--- src/rtl/tx_symbol_demap_pack.sv ---
// M-PAM detected-symbol mapper and bit packer with a show-ahead output FIFO.
// Optional macro GRAY_MAP_EN selects Gray-coded field bits instead of natural binary.
module tx_symbol_demap_pack #(
    parameter int N          = 32,
    parameter int Q          = 22,
    parameter int LOG2M      = 2,
    parameter int NSYM       = 2,
    parameter int QBITS      = 5,
    parameter int FIFO_DEPTH = 4,
    localparam int IW        = LOG2M + 1,
    localparam int W         = QBITS + 2 * NSYM * LOG2M,
    localparam int CW        = $clog2(FIFO_DEPTH + 1)
) (
    input  logic                clk,
    input  logic                rst,
    input  logic                in_valid,
    output logic                in_ready,
    input  logic [NSYM*IW-1:0]  m_I,
    input  logic [NSYM*IW-1:0]  m_Q,
    input  logic [QBITS-1:0]    q_min,
    output logic [NSYM*N-1:0]   s_hat_I,
    output logic [NSYM*N-1:0]   s_hat_Q,
    output logic [QBITS-1:0]    s_hat_index,
    output logic                sym_valid,
    output logic [W-1:0]        word_out,
    output logic                word_valid,
    input  logic                word_ready,
    output logic [CW-1:0]       fifo_count,
    output logic                err_idx
);

    localparam int M  = 2 ** LOG2M;
    localparam int AW = $clog2(FIFO_DEPTH);
    localparam logic [IW-1:0] KMAX = IW'(M);

    function automatic logic k_bad(input logic [IW-1:0] k);
        return (k == '0) || (k > KMAX);
    endfunction

    // Level (2k-M-1) * 2**Q, sign-extended to N bits; illegal indices map to 0.
    function automatic logic [N-1:0] level(input logic [IW-1:0] k);
        int t;
        if (k_bad(k)) return '0;
        t = 2 * int'(k) - M - 1;
        return N'(t) << Q;
    endfunction

    function automatic logic [LOG2M-1:0] field(input logic [IW-1:0] k);
        logic [LOG2M-1:0] g;
        if (k_bad(k)) return '0;
        g = LOG2M'(k - 1'b1);
`ifdef GRAY_MAP_EN
        return g ^ (g >> 1);
`else
        return g;
`endif
    endfunction

    logic [NSYM*N-1:0] w_lvl_I, w_lvl_Q;
    logic [W-1:0]      w_word;
    logic              w_bad, w_push, w_pop;

    logic [NSYM*N-1:0] r_s_hat_I, r_s_hat_Q;
    logic [QBITS-1:0]  r_s_hat_index;
    logic              r_sym_valid, r_err_idx;
    logic [W-1:0]      r_mem [FIFO_DEPTH];
    logic [AW-1:0]     r_wptr, r_rptr;
    logic [CW-1:0]     r_count;

    always_comb begin
        w_lvl_I = '0;
        w_lvl_Q = '0;
        w_word  = '0;
        w_bad   = 1'b0;
        w_word[W-1 -: QBITS] = q_min;
        for (int unsigned s = 0; s < NSYM; s++) begin
            w_lvl_I[s*N +: N] = level(m_I[s*IW +: IW]);
            w_lvl_Q[s*N +: N] = level(m_Q[s*IW +: IW]);
            w_word[W-QBITS-(2*s+1)*LOG2M +: LOG2M] = field(m_I[s*IW +: IW]);
            w_word[W-QBITS-(2*s+2)*LOG2M +: LOG2M] = field(m_Q[s*IW +: IW]);
            w_bad = w_bad | k_bad(m_I[s*IW +: IW]) | k_bad(m_Q[s*IW +: IW]);
        end
    end

    // Handshakes depend only on registered occupancy, never on word_ready combinationally into in_ready.
    assign in_ready = (r_count != CW'(FIFO_DEPTH));
    assign w_push   = in_valid && in_ready;
    assign w_pop    = (r_count != '0) && word_ready;

    always_ff @(posedge clk or posedge rst) begin
        if (rst) begin
            r_s_hat_I     <= '0;
            r_s_hat_Q     <= '0;
            r_s_hat_index <= '0;
            r_sym_valid   <= 1'b0;
            r_err_idx     <= 1'b0;
            r_wptr        <= '0;
            r_rptr        <= '0;
            r_count       <= '0;
            for (int unsigned i = 0; i < FIFO_DEPTH; i++) r_mem[i] <= '0;
        end else begin
            r_sym_valid <= w_push;
            if (w_push) begin
                r_s_hat_I      <= w_lvl_I;
                r_s_hat_Q      <= w_lvl_Q;
                r_s_hat_index  <= q_min;
                r_mem[r_wptr]  <= w_word;
                r_wptr         <= r_wptr + 1'b1;
                if (w_bad) r_err_idx <= 1'b1;
            end
            if (w_pop) r_rptr <= r_rptr + 1'b1;
            case ({w_push, w_pop})
                2'b10:   r_count <= r_count + 1'b1;
                2'b01:   r_count <= r_count - 1'b1;
                default: r_count <= r_count;
            endcase
        end
    end

    assign s_hat_I     = r_s_hat_I;
    assign s_hat_Q     = r_s_hat_Q;
    assign s_hat_index = r_s_hat_index;
    assign sym_valid   = r_sym_valid;
    assign word_out    = r_mem[r_rptr];
    assign word_valid  = (r_count != '0);
    assign fifo_count  = r_count;
    assign err_idx     = r_err_idx;

endmodule

--- config.mk ---
export PLATFORM = ihp-sg13g2
export DESIGN_NAME = tx_symbol_demap_pack
export DESIGN_NICKNAME = d
export VERILOG_FILES = /design/src/rtl/tx_symbol_demap_pack.sv
export SDC_FILE = /design/constraint.sdc
export NUM_CORES = 1
export LEC_CHECK = 0
export BUFFER_PORTS_ARGS = -buffer_cell sg13g2_buf_2
export CAP_MARGIN = 20
export CORE_MARGIN = 20
export CORE_UTILIZATION = 40
export DETAILED_ROUTE_END_ITERATION = 8
export PLACE_DENSITY = 0.73
export SYNTH_ARGS = -nofsm -noshare
export SYNTH_HDL_FRONTEND = slang
export SYNTH_SLANG_ARGS = --single-unit
--- constraint.sdc ---
create_clock -name clk -period 3 [get_ports clk]
set_input_delay 0 -clock clk [delete_from_list [all_inputs] [get_ports clk]]
set_output_delay 0 -clock clk [all_outputs]
set_load 0.02 [all_outputs]
* Word level (Yosys, flattened, before mapping)
Cells that the tools add are included.
Storage, ports and cells: register bits after elaboration 194, input bits 21, output and inout bits 153, logic and storage cells 84
Cells by class: add/sub/neg operators 16, magnitude comparators 7, eq/ne operators 3, muxes and demuxes 27, bitwise logic cells 5, reductions and logical operators 14
Operators with widths (count):
- 32-bit two-way mux | 8
- 52-bit bitwise mux | 1
- 13-bit two-way mux | 3
- 13-bit binary-select mux with 2-bit select | 1
- 13-bit demux with 2-bit select | 1
- 5-bit by 2-bit subtractor with 6-bit output (second input constant) | 4
- 4-bit by 3-bit subtractor with 5-bit output (second input constant) | 4
- 2-bit two-way mux | 8
- 3-bit greater-than comparator (second input constant) | 4
- 3-bit zero test | 4
- 2-bit by 1-bit subtractor with 2-bit output (second input constant) | 4
- 3-bit >= comparator (second input constant) | 2
- 2-bit NOT with 3-bit output | 2
- 3-bit case mux with 2 select lines | 1
- 2-bit by 1-bit adder with 2-bit output (second input constant) | 2
- 1-bit logical OR | 4
- 1-bit two-way mux | 4
- 3-bit by 1-bit adder with 3-bit output (second input constant) | 1
- 1-bit logical AND | 3
- 3-bit by 1-bit < comparator with 1-bit output (second input constant) | 1
- 3-bit inequality test (second input constant) | 1
- 1-bit bitwise OR | 3
- 3-bit nonzero test | 1
- 3-bit by 1-bit subtractor with 3-bit output (second input constant) | 1
- 4 further kinds | 4

* Depth between registers and ports, before layout
Gate-level depths: netlist of the first run.
depth after elaboration 6, gate-level depth with buffers 8, depth with buffers taken out 5

* Least setup slack after synthesis of the first run
OpenSTA, ideal clock, no wires.
kind register to register, from register r_count[1], in the netlist fifo_count[1], to register r_mem[3] (netlist name), setup time 0.122 ns, data arrival time 1.048 ns, required time 2.878 ns, slack 1.829 ns, stages on the path, launching flop included 9, buffers on the path 3, period minus slack after synthesis 1.171 ns, cells stage by stage dfrbpq_1 -> or2_1 -> o21ai_1 -> buf_4 -> inv_4 -> and3_1 -> buf_4 -> buf_8 -> mux2_1
Between the ends: cells in the longest elaborated chain, start to end 2
RTL lines:
- start: declaration | RTL line 68 | logic [CW-1:0] r_count;
- start signal: assignment | RTL line 113 | 2'b10: r_count <= r_count + 1'b1;
- start signal: assignment | RTL line 114 | 2'b01: r_count <= r_count - 1'b1;
- start signal: assignment | RTL line 115 | default: r_count <= r_count;
- 3-bit inequality test | RTL line 86 | assign in_ready = (r_count != CW'(FIFO_DEPTH));
- 1-bit logical AND | RTL line 87 | assign w_push = in_valid && in_ready;
- end signal: indexed assignment | RTL line 107 | r_mem[r_wptr] <= w_word;
- end: declaration | RTL line 66 | logic [W-1:0] r_mem [FIFO_DEPTH];
Every way passes these cells. A chain may end at the register's enable or synchronous reset.

* Worst setup path in the final report of the first run
from register r_count[0], in the netlist fifo_count[0], to register r_s_hat_Q[62], in the netlist s_hat_Q[62]
Between the ends: cells in the longest elaborated chain, start to end 2
RTL lines:
- 3-bit inequality test | RTL line 86
- 1-bit logical AND | RTL line 87
- end signal: assignment | RTL line 105 | r_s_hat_Q <= w_lvl_Q;
- end: declaration | RTL line 63 | logic [NSYM*N-1:0] r_s_hat_I, r_s_hat_Q;
Every way passes these cells.

==> results of run 1 <==
worst max path at each step:
stage                     cells past startpoint             to  slack [ns]
final                                         7    s_hat_Q[62]        1.20
after global routing                          7    s_hat_Q[62]        1.08
after CTS                                     7    s_hat_Q[62]        1.19
after detailed placement                      6  fifo_count[0]        1.47
after global placement                        6  fifo_count[0]        1.52
after floorplan                               1        err_idx        1.44
cells by family (layout without fill, tap and decap cells):
| group | Yosys count | count (layout) | synth area share |
|---|---|---|---|
| buf+inv | 137 | 158 | 0.147 |
| flops | 78 | 78 | 0.521 |
| compound gates | 16 | 16 | 0.0238 |
| mux | 78 | 78 | 0.228 |
| other cells | 1 | 88 | 0.000990 |
| xor+xnor | 17 | 17 | 0.0337 |
| simple gates | 39 | 39 | 0.0446 |
power breakdown:
group          switching, mW  internal, mW
logic                  0.584         0.670
registers              0.163          1.95
clock network          0.259         0.403
layout by cell type, fill, tap and decap left out, drive strengths merged, types with 2 or more instances in the layout:
cell type / n
tielo: 88
nand3b: 2
mux2: 65
nor3: 6
o21ai: 9
xnor2: 16
mux4: 13
nor2: 10
dlygate4sd3: 19
dfrbpq: 78
nand2: 14
a221oi: 2
buf: 131
a21o: 5
inv: 8
worst min-delay path: stages:
cell    delay (ns)
buf_2         0.07
nor2_1        0.10
mux2_1        0.13
state kept, by name (all words and copies together) (netlist names):
signal / count
err_idx: 1
fifo_count: 3
s_hat_I: 6
r_mem: 52
sym_valid: 1
s_hat_index: 5
r_wptr: 2
s_hat_Q: 6
r_rptr: 2
area by class of cell:
cell class | instances | area share
Clock buffer | 17 | 0.0455
Clock inverter | 2 | 0.00126
Inverter | 6 | 0.00442
Multi-Input combinational cell | 150 | 0.281
Sequential cell | 78 | 0.444
Tie cell | 88 | 0.0741
Timing Repair Buffer | 133 | 0.150
routing by layer:
layer,routed length (µm),global-route usage,vias to the layer above
Metal1,-,-,1328
Metal2,7760,0.159,1164
Metal3,7080,0.111,19
Metal4,79,0,0
Metal5,0,0,-
==> reports/qor.txt, run 1 <==
Worst path cell trace: or2_1 -> o21ai_1 -> buf_1 -> buf_1 -> nor3_1 -> dlygate4sd3_1 -> a21o_1
Initial Util: 0.411
Placed inst area: 7900 µm²
VDD IR-drop max: 0.00359 V
Cts hold-fix bufs: 19
Hold-critical path endpoint: r_mem[28]
DPL Wire Length: 12000 µm
LEAKAGE: 643 nW
CP dominant cell by count: buf_1
Tapcell Cnt: 0
Via density: 5.30
Die area: 30800 µm²
Yosys warning count: 1
Fin. max-slew vios: 0
Htree depth: 4
PwrDens: 468 nW/µm²
Number of fill cells: 960
Rel. slew slack: 0.853
RR Endpoint: s_hat_Q[62]
Final setup violation count: 0
Critical path fanouts, max: 8
Multi-input logic area: 2420 µm²
DRC: 0
Final Hold Fails: 0
Worst-Skew Late Latency: 0.33 ns
Unrepaired setup endpoints after global routing: no
Synth unique cells: 26
CP max stage delay: 0.39 ns
Top post-synthesis cells by area: dfrbpq_1, mux2_1, buf_1
Pin count of the biggest net entering global routing: 17
Most frequent cell after synthesis: buf_1
Number of synthesized register bits: 78
Failing checks: fanout limit
Critical path class: reg -> reg
Max Root-Sink Buffers: 2
Clock root cell: buf_4
Routed Wire Length: 14900 µm
Clock Skew: 0.00246 ns
Pwr Total: 4.03 mW
Port bufs: 85
CTS tree: built
# Max-Cap Violations: 0
Outcome: complete, but fails checks
Startpoint Class: flop
Clk sink count: 78
Dpl ws: 1.47 ns
Nature of the critical path endpoint: flop
Core area: 17800 µm²
Post-synth top flop: dfrbpq_1
Gp weighted congestion: 0.632
Pins over their fanout limit: 1
Area grow syn2layout: 17.5%
Reg-to-Reg Start: fifo_count[0]
Setup TNS: 0 ns
Post-synth top cells: buf_1, dfrbpq_1, mux2_1, xnor2_1, nand2_1
Grt total ovfl: 0
CP Buf/Inv Count: 3
Max Fclk: 556 MHz
Num ports: 174
WHS Path Cells: 3
Mapped Avg Cell Area: 20.0 µm²
Num CTS Buffers: 17
Max stage delay cell, worst path: dlygate4sd3_1
Syn Inst Count: 366
Layout cell share with drive strength beyond 1: 0.217
Chip width: 175 µm
Worst-Margin Slew: 0.368 ns
Setup WS post-layout: 1.20 ns
Worst hold path type: in -> reg
Final period utilization: 0.599
Post-layout util: 0.483
GRT Total Usage: 0.0661
Via count: 2511
Number of diodes: 0
R2R depth: 7
Min cycle time layout: 1.80 ns
Detail Route Antenna Nets: 0
Vert. Die Dim: 175 µm
First-pass GRT wire length: 22000 µm
WHS: 0.0108 ns
Synth area leader: dfrbpq_1
Post-CTS Setup Repair Bufs: 0
Register Area: 3820 µm²
HP Start: m_I[3]
Critical Path Start: fifo_count[0]
# rows: 35
Final instance area: 8610 µm²
Initial antenna violation count: 0
Worst-path clk slew: 0.03 ns
Worst EP required: 3.22 ns
Placed Cells: 436
Crit path max-delay family: buffers and inverters
Top cell type's share of synthesized area: 0.521
Final nets: 495
Post-Synthesis Cell Area: 7330 µm²
Fin cells: 474
Post-synthesis sequential area ratio: 0.521
R2r setup slk: 1.20 ns
Post_cts resized: 0
DR pass1 iterations: 4
Post-DR wirelength/cell: 31.5 µm
CP arrival: 2.02 ns
Vias in the first global route: 2893
DRT iter0 DRCs: 138
Power figures use the tool's default switching activity.
==> inputs of run 2 (changes only) <==
PLACE_DENSITY = 0.76   (was 0.73)
clock period = 1.45 ns   (was 3 ns; I/O delays follow)
==> run 2 against run 1 <==
  * The flow still finishes with violations (fanout limit)
  * Largest power group unchanged
  * Sequential share of layout area is 0.29 points lower
  * Register-to-register slack worse by 1.1 ns
  * Die area stayed put
  * Utilization is 0.32 points higher
  * Clock power is 110% higher
  * Highest routed layer unchanged
  * Wire length is 2.1% lower
==> reports/qor.txt, run 2 (synthesis results as in run 1) <==
Chip width: 175 µm
Layout cell share with drive strength beyond 1: 0.230
Htree depth: 4
Worst-path clk slew: 0.03 ns
Worst hold path type: in -> async
Register name with the most flops: r_mem
LEAKAGE: 643 nW
Critical path fanouts, max: 7
Critical path class: reg -> reg
Detail Route Antenna Nets: 0
Post-DR wirelength/cell: 30.6 µm
R2R depth: 6
Setup TNS: 0 ns
WL Metal2: 7120 µm
Fin. max-slew vios: 0
# rows: 35
Vias in the first global route: 2864
Area grow syn2layout: 18.3%
Final setup violation count: 0
Max stage delay cell, worst path: o21ai_1
Number of fill cells: 948
CP max stage delay: 0.25 ns
First-pass GRT wire length: 21400 µm
Clock root cell: buf_4
Pins over their fanout limit: 1
Min cycle time layout: 1.37 ns
GRT Total Usage: 0.0644
Via density: 5.24
Setup WS post-layout: 0.0838 ns
Most frequent cells in the layout: buf_2, tielo, dfrbpq_1
DRT iter0 DRCs: 114
CP arrival: 1.58 ns
Dpl ws: 0.108 ns
Initial Util: 0.411
Tapcell Cnt: 0
Gp weighted congestion: 0.631
Routed Wire Length: 14600 µm
DPL Wire Length: 11700 µm
Die area: 30800 µm²
Nature of the critical path endpoint: flop
Max Fclk: 732 MHz
Post-CTS Setup Repair Bufs: 0
Outcome: complete, but fails checks
Rel. slew slack: 0.876
PwrDens: 963 nW/µm²
Port bufs: 85
Post_cts resized: 0
Failing checks: fanout limit
Reg-to-Reg Start: fifo_count[0]
Unrepaired setup endpoints after global routing: no
Most common cell after layout, fill and taps aside: buf_2
Number of diodes: 0
Max reg flops: 52
Final Hold Fails: 0
# Max-Cap Violations: 0
Placed Cells: 440
Core area: 17800 µm²
Max Root-Sink Buffers: 2
Via count: 2503
VDD IR-drop max: 0.0122 V
Clk sink count: 78
R2r setup slk: 0.08 ns
Grt total ovfl: 0
Num ports: 174
Fin cells: 478
Routed wl Metal3: 7340 µm
Vert. Die Dim: 175 µm
DR pass1 iterations: 4
CTS tree: built
Initial antenna violation count: 0
Metal4 Wirelength: 145 µm
Pin count of the biggest net entering global routing: 17
DRC: 0
Worst-Margin Slew: 0.311 ns
Final period utilization: 0.942
RR Endpoint: r_mem[18]
Worst path cell trace: or2_1 -> o21ai_1 -> inv_4 -> nand3_1 -> buf_1 -> mux2_1
Startpoint Class: flop
Worst-Skew Late Latency: 0.33 ns
Num CTS Buffers: 17
Final nets: 499
Clock Skew: 0.00526 ns
Worst EP required: 1.66 ns
WHS: 0.0426 ns
[run 2: cell count changes in the layout (fill, tap and decap cells not counted), sizes merged]
cell  change
buf       +4
[run 2: critical path, delay by kind of cell (launching register included)]
family | cells | cell delay [ns]
flip-flops | 1 | 0.24
AND/OR/NAND/NOR | 2 | 0.23
multiplexers | 1 | 0.21
AO/OA/AOI/OAI | 1 | 0.25
buffers and inverters | 2 | 0.31
[run 2: timing repair]
action	in CTS	in global routing
setup endpoints to repair	0	0
endpoints found under the hold margin	47	0
hold buffers	19	0
[run 2: how the worst max path moves through the flow]
stage,startpoint,to,slack [ns]
6_report,fifo_count[0],r_mem[18],0.08
5_1_grt,fifo_count[0],r_mem[33],0.003
4_1_cts,fifo_count[0],r_mem[18],0.10
3_5_place_dp,fifo_count[0],r_mem[17],0.11
3_3_place_gp,fifo_count[0],r_mem[38],0.15
2_1_floorplan,fifo_count[1],r_mem[3],0.28
[run 2: power breakdown]
part	switching, mW	internal (mW)	total (mW)
logic	1.21	1.40	2.61
clock network	0.536	0.834	1.37
registers	0.332	4.04	4.38
total	2.08	6.28	8.35
[run 2: through the flow]
stage,cell area (µm²),total power [mW],utilization
after floorplan,7960,6.29,-
after global placement,7950,6.93,0.446
after detailed placement,7960,6.99,0.446
after CTS,8670,8.40,0.486
after global routing,8670,8.70,0.486
final,8670,8.35,0.486
[run 2: cell type report]
type	count	area (µm²)	share of cell area
flip-flops and latches	78	3820	0.441
multi-input cells	150	2420	0.279
repair buffers	137	1350	0.155
tie cells	88	639	0.0737
clock buffers	17	392	0.0452
inverters	6	39.9	0.00460
clock inverters	2	10.9	0.00126
[run 2: per-layer routing]
layer	share of wire	global-route usage	vias to the layer above
Metal3	0.50	0.115	24
Metal4	0.0099	0	0
Metal1	-	-	1336
Metal2	0.49	0.146	1143
Metal5	0	0	-
==> inputs of run 3 (changes only) <==
ABC_AREA = 1   (was unset)
PLACE_DENSITY = 0.75   (was 0.76)
SKIP_LAST_GASP = 1   (was unset)
==> run 3 against run 2 <==
  * The run still ends with fanout limit unresolved
  * Synthesized cell count grew 44%
  * Clock skew barely moved
  * Sequential share of layout area shrank 1.9 points
  * Via count rose by 37%
  * Sequential cell count unchanged
  * Worst setup slack improved by 0.046 ns
  * Combinational power grew 11%
  * Critical path depth down 1
  * Clock power about the same
  * First-iteration DRC count increased by 39%
  * Synthesized area grew 2.2%
  * Largest power group unchanged
  * Highest routed layer unchanged
==> reports/qor.txt, run 3 <==
Critical path fanouts, max: 8
Synth unique cells: 22
Final setup violation count: 0
Worst hold path type: in -> reg
# rows: 35
Die area: 31300 µm²
Initial Util: 0.415
Vias in the first global route: 3436
Nature of the critical path endpoint: output pin
Yosys warning count: 1
Crit path max-delay family: buffers and inverters
Max reg flops: 52
DR pass1 iterations: 4
Num ports: 174
Rel. slew slack: 0.870
Worst-Margin Slew: 0.326 ns
GRT Total Usage: 0.0692
Area grow syn2layout: 21.0%
Core area: 18000 µm²
Clock Skew: 0.00575 ns
CP dominant cell by count: buf_1
VDD IR-drop max: 0.0111 V
CP Buf/Inv Count: 3
Most common cell after layout, fill and taps aside: buf_2
Critical path class: reg -> out
Top post-synthesis cells by area: dfrbpq_1, buf_1, nand2_1
Outcome: complete, but fails checks
Mapped Avg Cell Area: 14.2 µm²
Seq pwr share: 0.512
Chip width: 177 µm
Number of diodes: 0
Final nets: 679
Post-synth top cells: buf_1, nand2_1, dfrbpq_1, inv_1, o21ai_1
Max stage delay cell, worst path: dfrbpq_1
Final period utilization: 0.910
Max Fclk: 757 MHz
Pin count of the biggest net entering global routing: 17
Placed Cells: 617
Initial antenna violation count: 0
Comb pwr share: 0.330
Port bufs: 85
Clock Power Share: 0.157
Synth area leader: dfrbpq_1
Failing checks: fanout limit
Detail Route Antenna Nets: 0
Clk sink count: 78
Sw frac: 0.309
Post-synthesis sequential area ratio: 0.510
Syn Inst Count: 528
Pins over their fanout limit: 1
Grt total ovfl: 0
Setup TNS: 0 ns
Setup WS post-layout: 0.130 ns
Most frequent cells in the layout: buf_2, tielo, nand2_1
Min cycle time layout: 1.32 ns
CTS tree: built
Worst-path clk slew: 0.03 ns
Number of fill cells: 1057
Vert. Die Dim: 177 µm
PwrDens: 966 nW/µm²
Worst path cell trace: buf_1 -> buf_1 -> a21oi_1 -> a22oi_1 -> buf_2
Register name with the most flops: r_mem
Htree depth: 4
Worst EP required: 1.45 ns
Fin. max-slew vios: 0
Clock root cell: buf_4
# Max-Cap Violations: 0
DPL Wire Length: 13100 µm
First-pass GRT wire length: 24200 µm
Power Internal: 6.05 mW
Number of synthesized register bits: 78
Unrepaired setup endpoints after global routing: no
Worst-Skew Late Latency: 0.33 ns
DRT iter0 DRCs: 158
LEAKAGE: 609 nW
CP max stage delay: 0.25 ns
Tapcell Cnt: 0
Via count: 3421
Top cell type's share of synthesized area: 0.510
CP arrival: 1.32 ns
Fin cells: 658
Final Hold Fails: 0
Dpl ws: 0.213 ns
Max Root-Sink Buffers: 2
Num CTS Buffers: 17
DRC: 0
Post-synth top flop: dfrbpq_1
Most frequent cell after synthesis: buf_1
Post-DR wirelength/cell: 24.7 µm
Layout cell share with drive strength beyond 1: 0.190
Startpoint Class: flop
Via density: 5.20
Routed Wire Length: 16200 µm
P_sw: 2.70 mW
Gp weighted congestion: 0.582
Post-Synthesis Cell Area: 7490 µm²
run 3: cell count changes after synthesis, sizes merged, moves of 23 or more:
cell / previous run / this run
nand2: 14 / 92
mux2: 65 / 5
a21oi: 0 / 48
inv: 6 / 53
o21ai: 9 / 50
nor2: 10 / 33
run 3: what timing repair did:
item | CTS | global route
endpoints found under the setup margin | 0 | 3
hold endpoints to repair | 59 | 0
hold buffers | 22 | 0
gates resized for setup | 0 | 1
setup buffers | 0 | 0
run 3: power groups by stage:
stage / Sequential (mW) / Combinational (mW) / Clock [mW]
finish: 4.48 / 2.89 / 1.38
global route: 4.55 / 3.18 / 1.48
CTS: 4.49 / 2.90 / 1.41
detailed placement: 4.51 / 2.86 / 0
global placement: 4.48 / 2.80 / 0
floorplan: 4.53 / 1.81 / 0
run 3: worst paths after layout:
check / slack, ns / endpoint / from / cells past startpoint
max reg2reg: 0.22 / s_hat_index[0] / fifo_count[0] / 7
max: 0.13 / word_out[3] / r_rptr[0] / 5
min reg2reg: 0.28 / err_idx / err_idx / 1
min in group asynchronous: 0.31 / r_mem[25] / rst / 3
min: 0.02 / s_hat_I[54] / m_I[4] / 4
max in group asynchronous: 0.57 / err_idx / rst / 5
run 3: final cells by class:
cell class              instances  area [µm²]  share of cell area
repair buffers                158        1560               0.172
clock inverters                 2        10.9             0.00120
tie cells                      88         639              0.0705
clock buffers                  17         392              0.0432
flip-flops and latches         78        3820               0.422
multi-input cells             262        2350               0.259
inverters                      53         290              0.0320
run 3: cell families (layout without fill, tap and decap cells):
group / count (synthesis) / in the layout / share of synthesized area
other: 1 / 88 / 0.000969
multiplexers: 5 / 5 / 0.0121
AND/OR/NAND/NOR: 137 / 137 / 0.146
flip-flops: 78 / 78 / 0.510
AO/OA/AOI/OAI: 111 / 111 / 0.138
buffers and inverters: 187 / 230 / 0.175
XOR/XNOR: 9 / 9 / 0.0174
run 3: layer usage:
metal,global-route usage,routed length [µm]
Metal5,0,0
Metal4,0,377
Metal3,0.102,6510
Metal2,0.185,9360
run 3: metrics by stage:
step	hold slack [ns]	util	cell area, µm²	total power [mW]
after floorplan	0.136	-	8120	6.34
after global placement	0.240	0.460	8300	7.28
after detailed placement	0.246	0.460	8300	7.37
after CTS	0.0126	0.502	9060	8.80
after global routing	0.0307	0.503	9060	9.21
final	0.0229	0.503	9060	8.75
run 3: worst register-to-register path: stages (launching register included):
cell      delay, ns
dfrbpq_1       0.22
nor2_2         0.14
nand2_2        0.08
nand2_2        0.09
buf_1          0.21
buf_1          0.21
nand2_1        0.09
o21ai_1        0.05
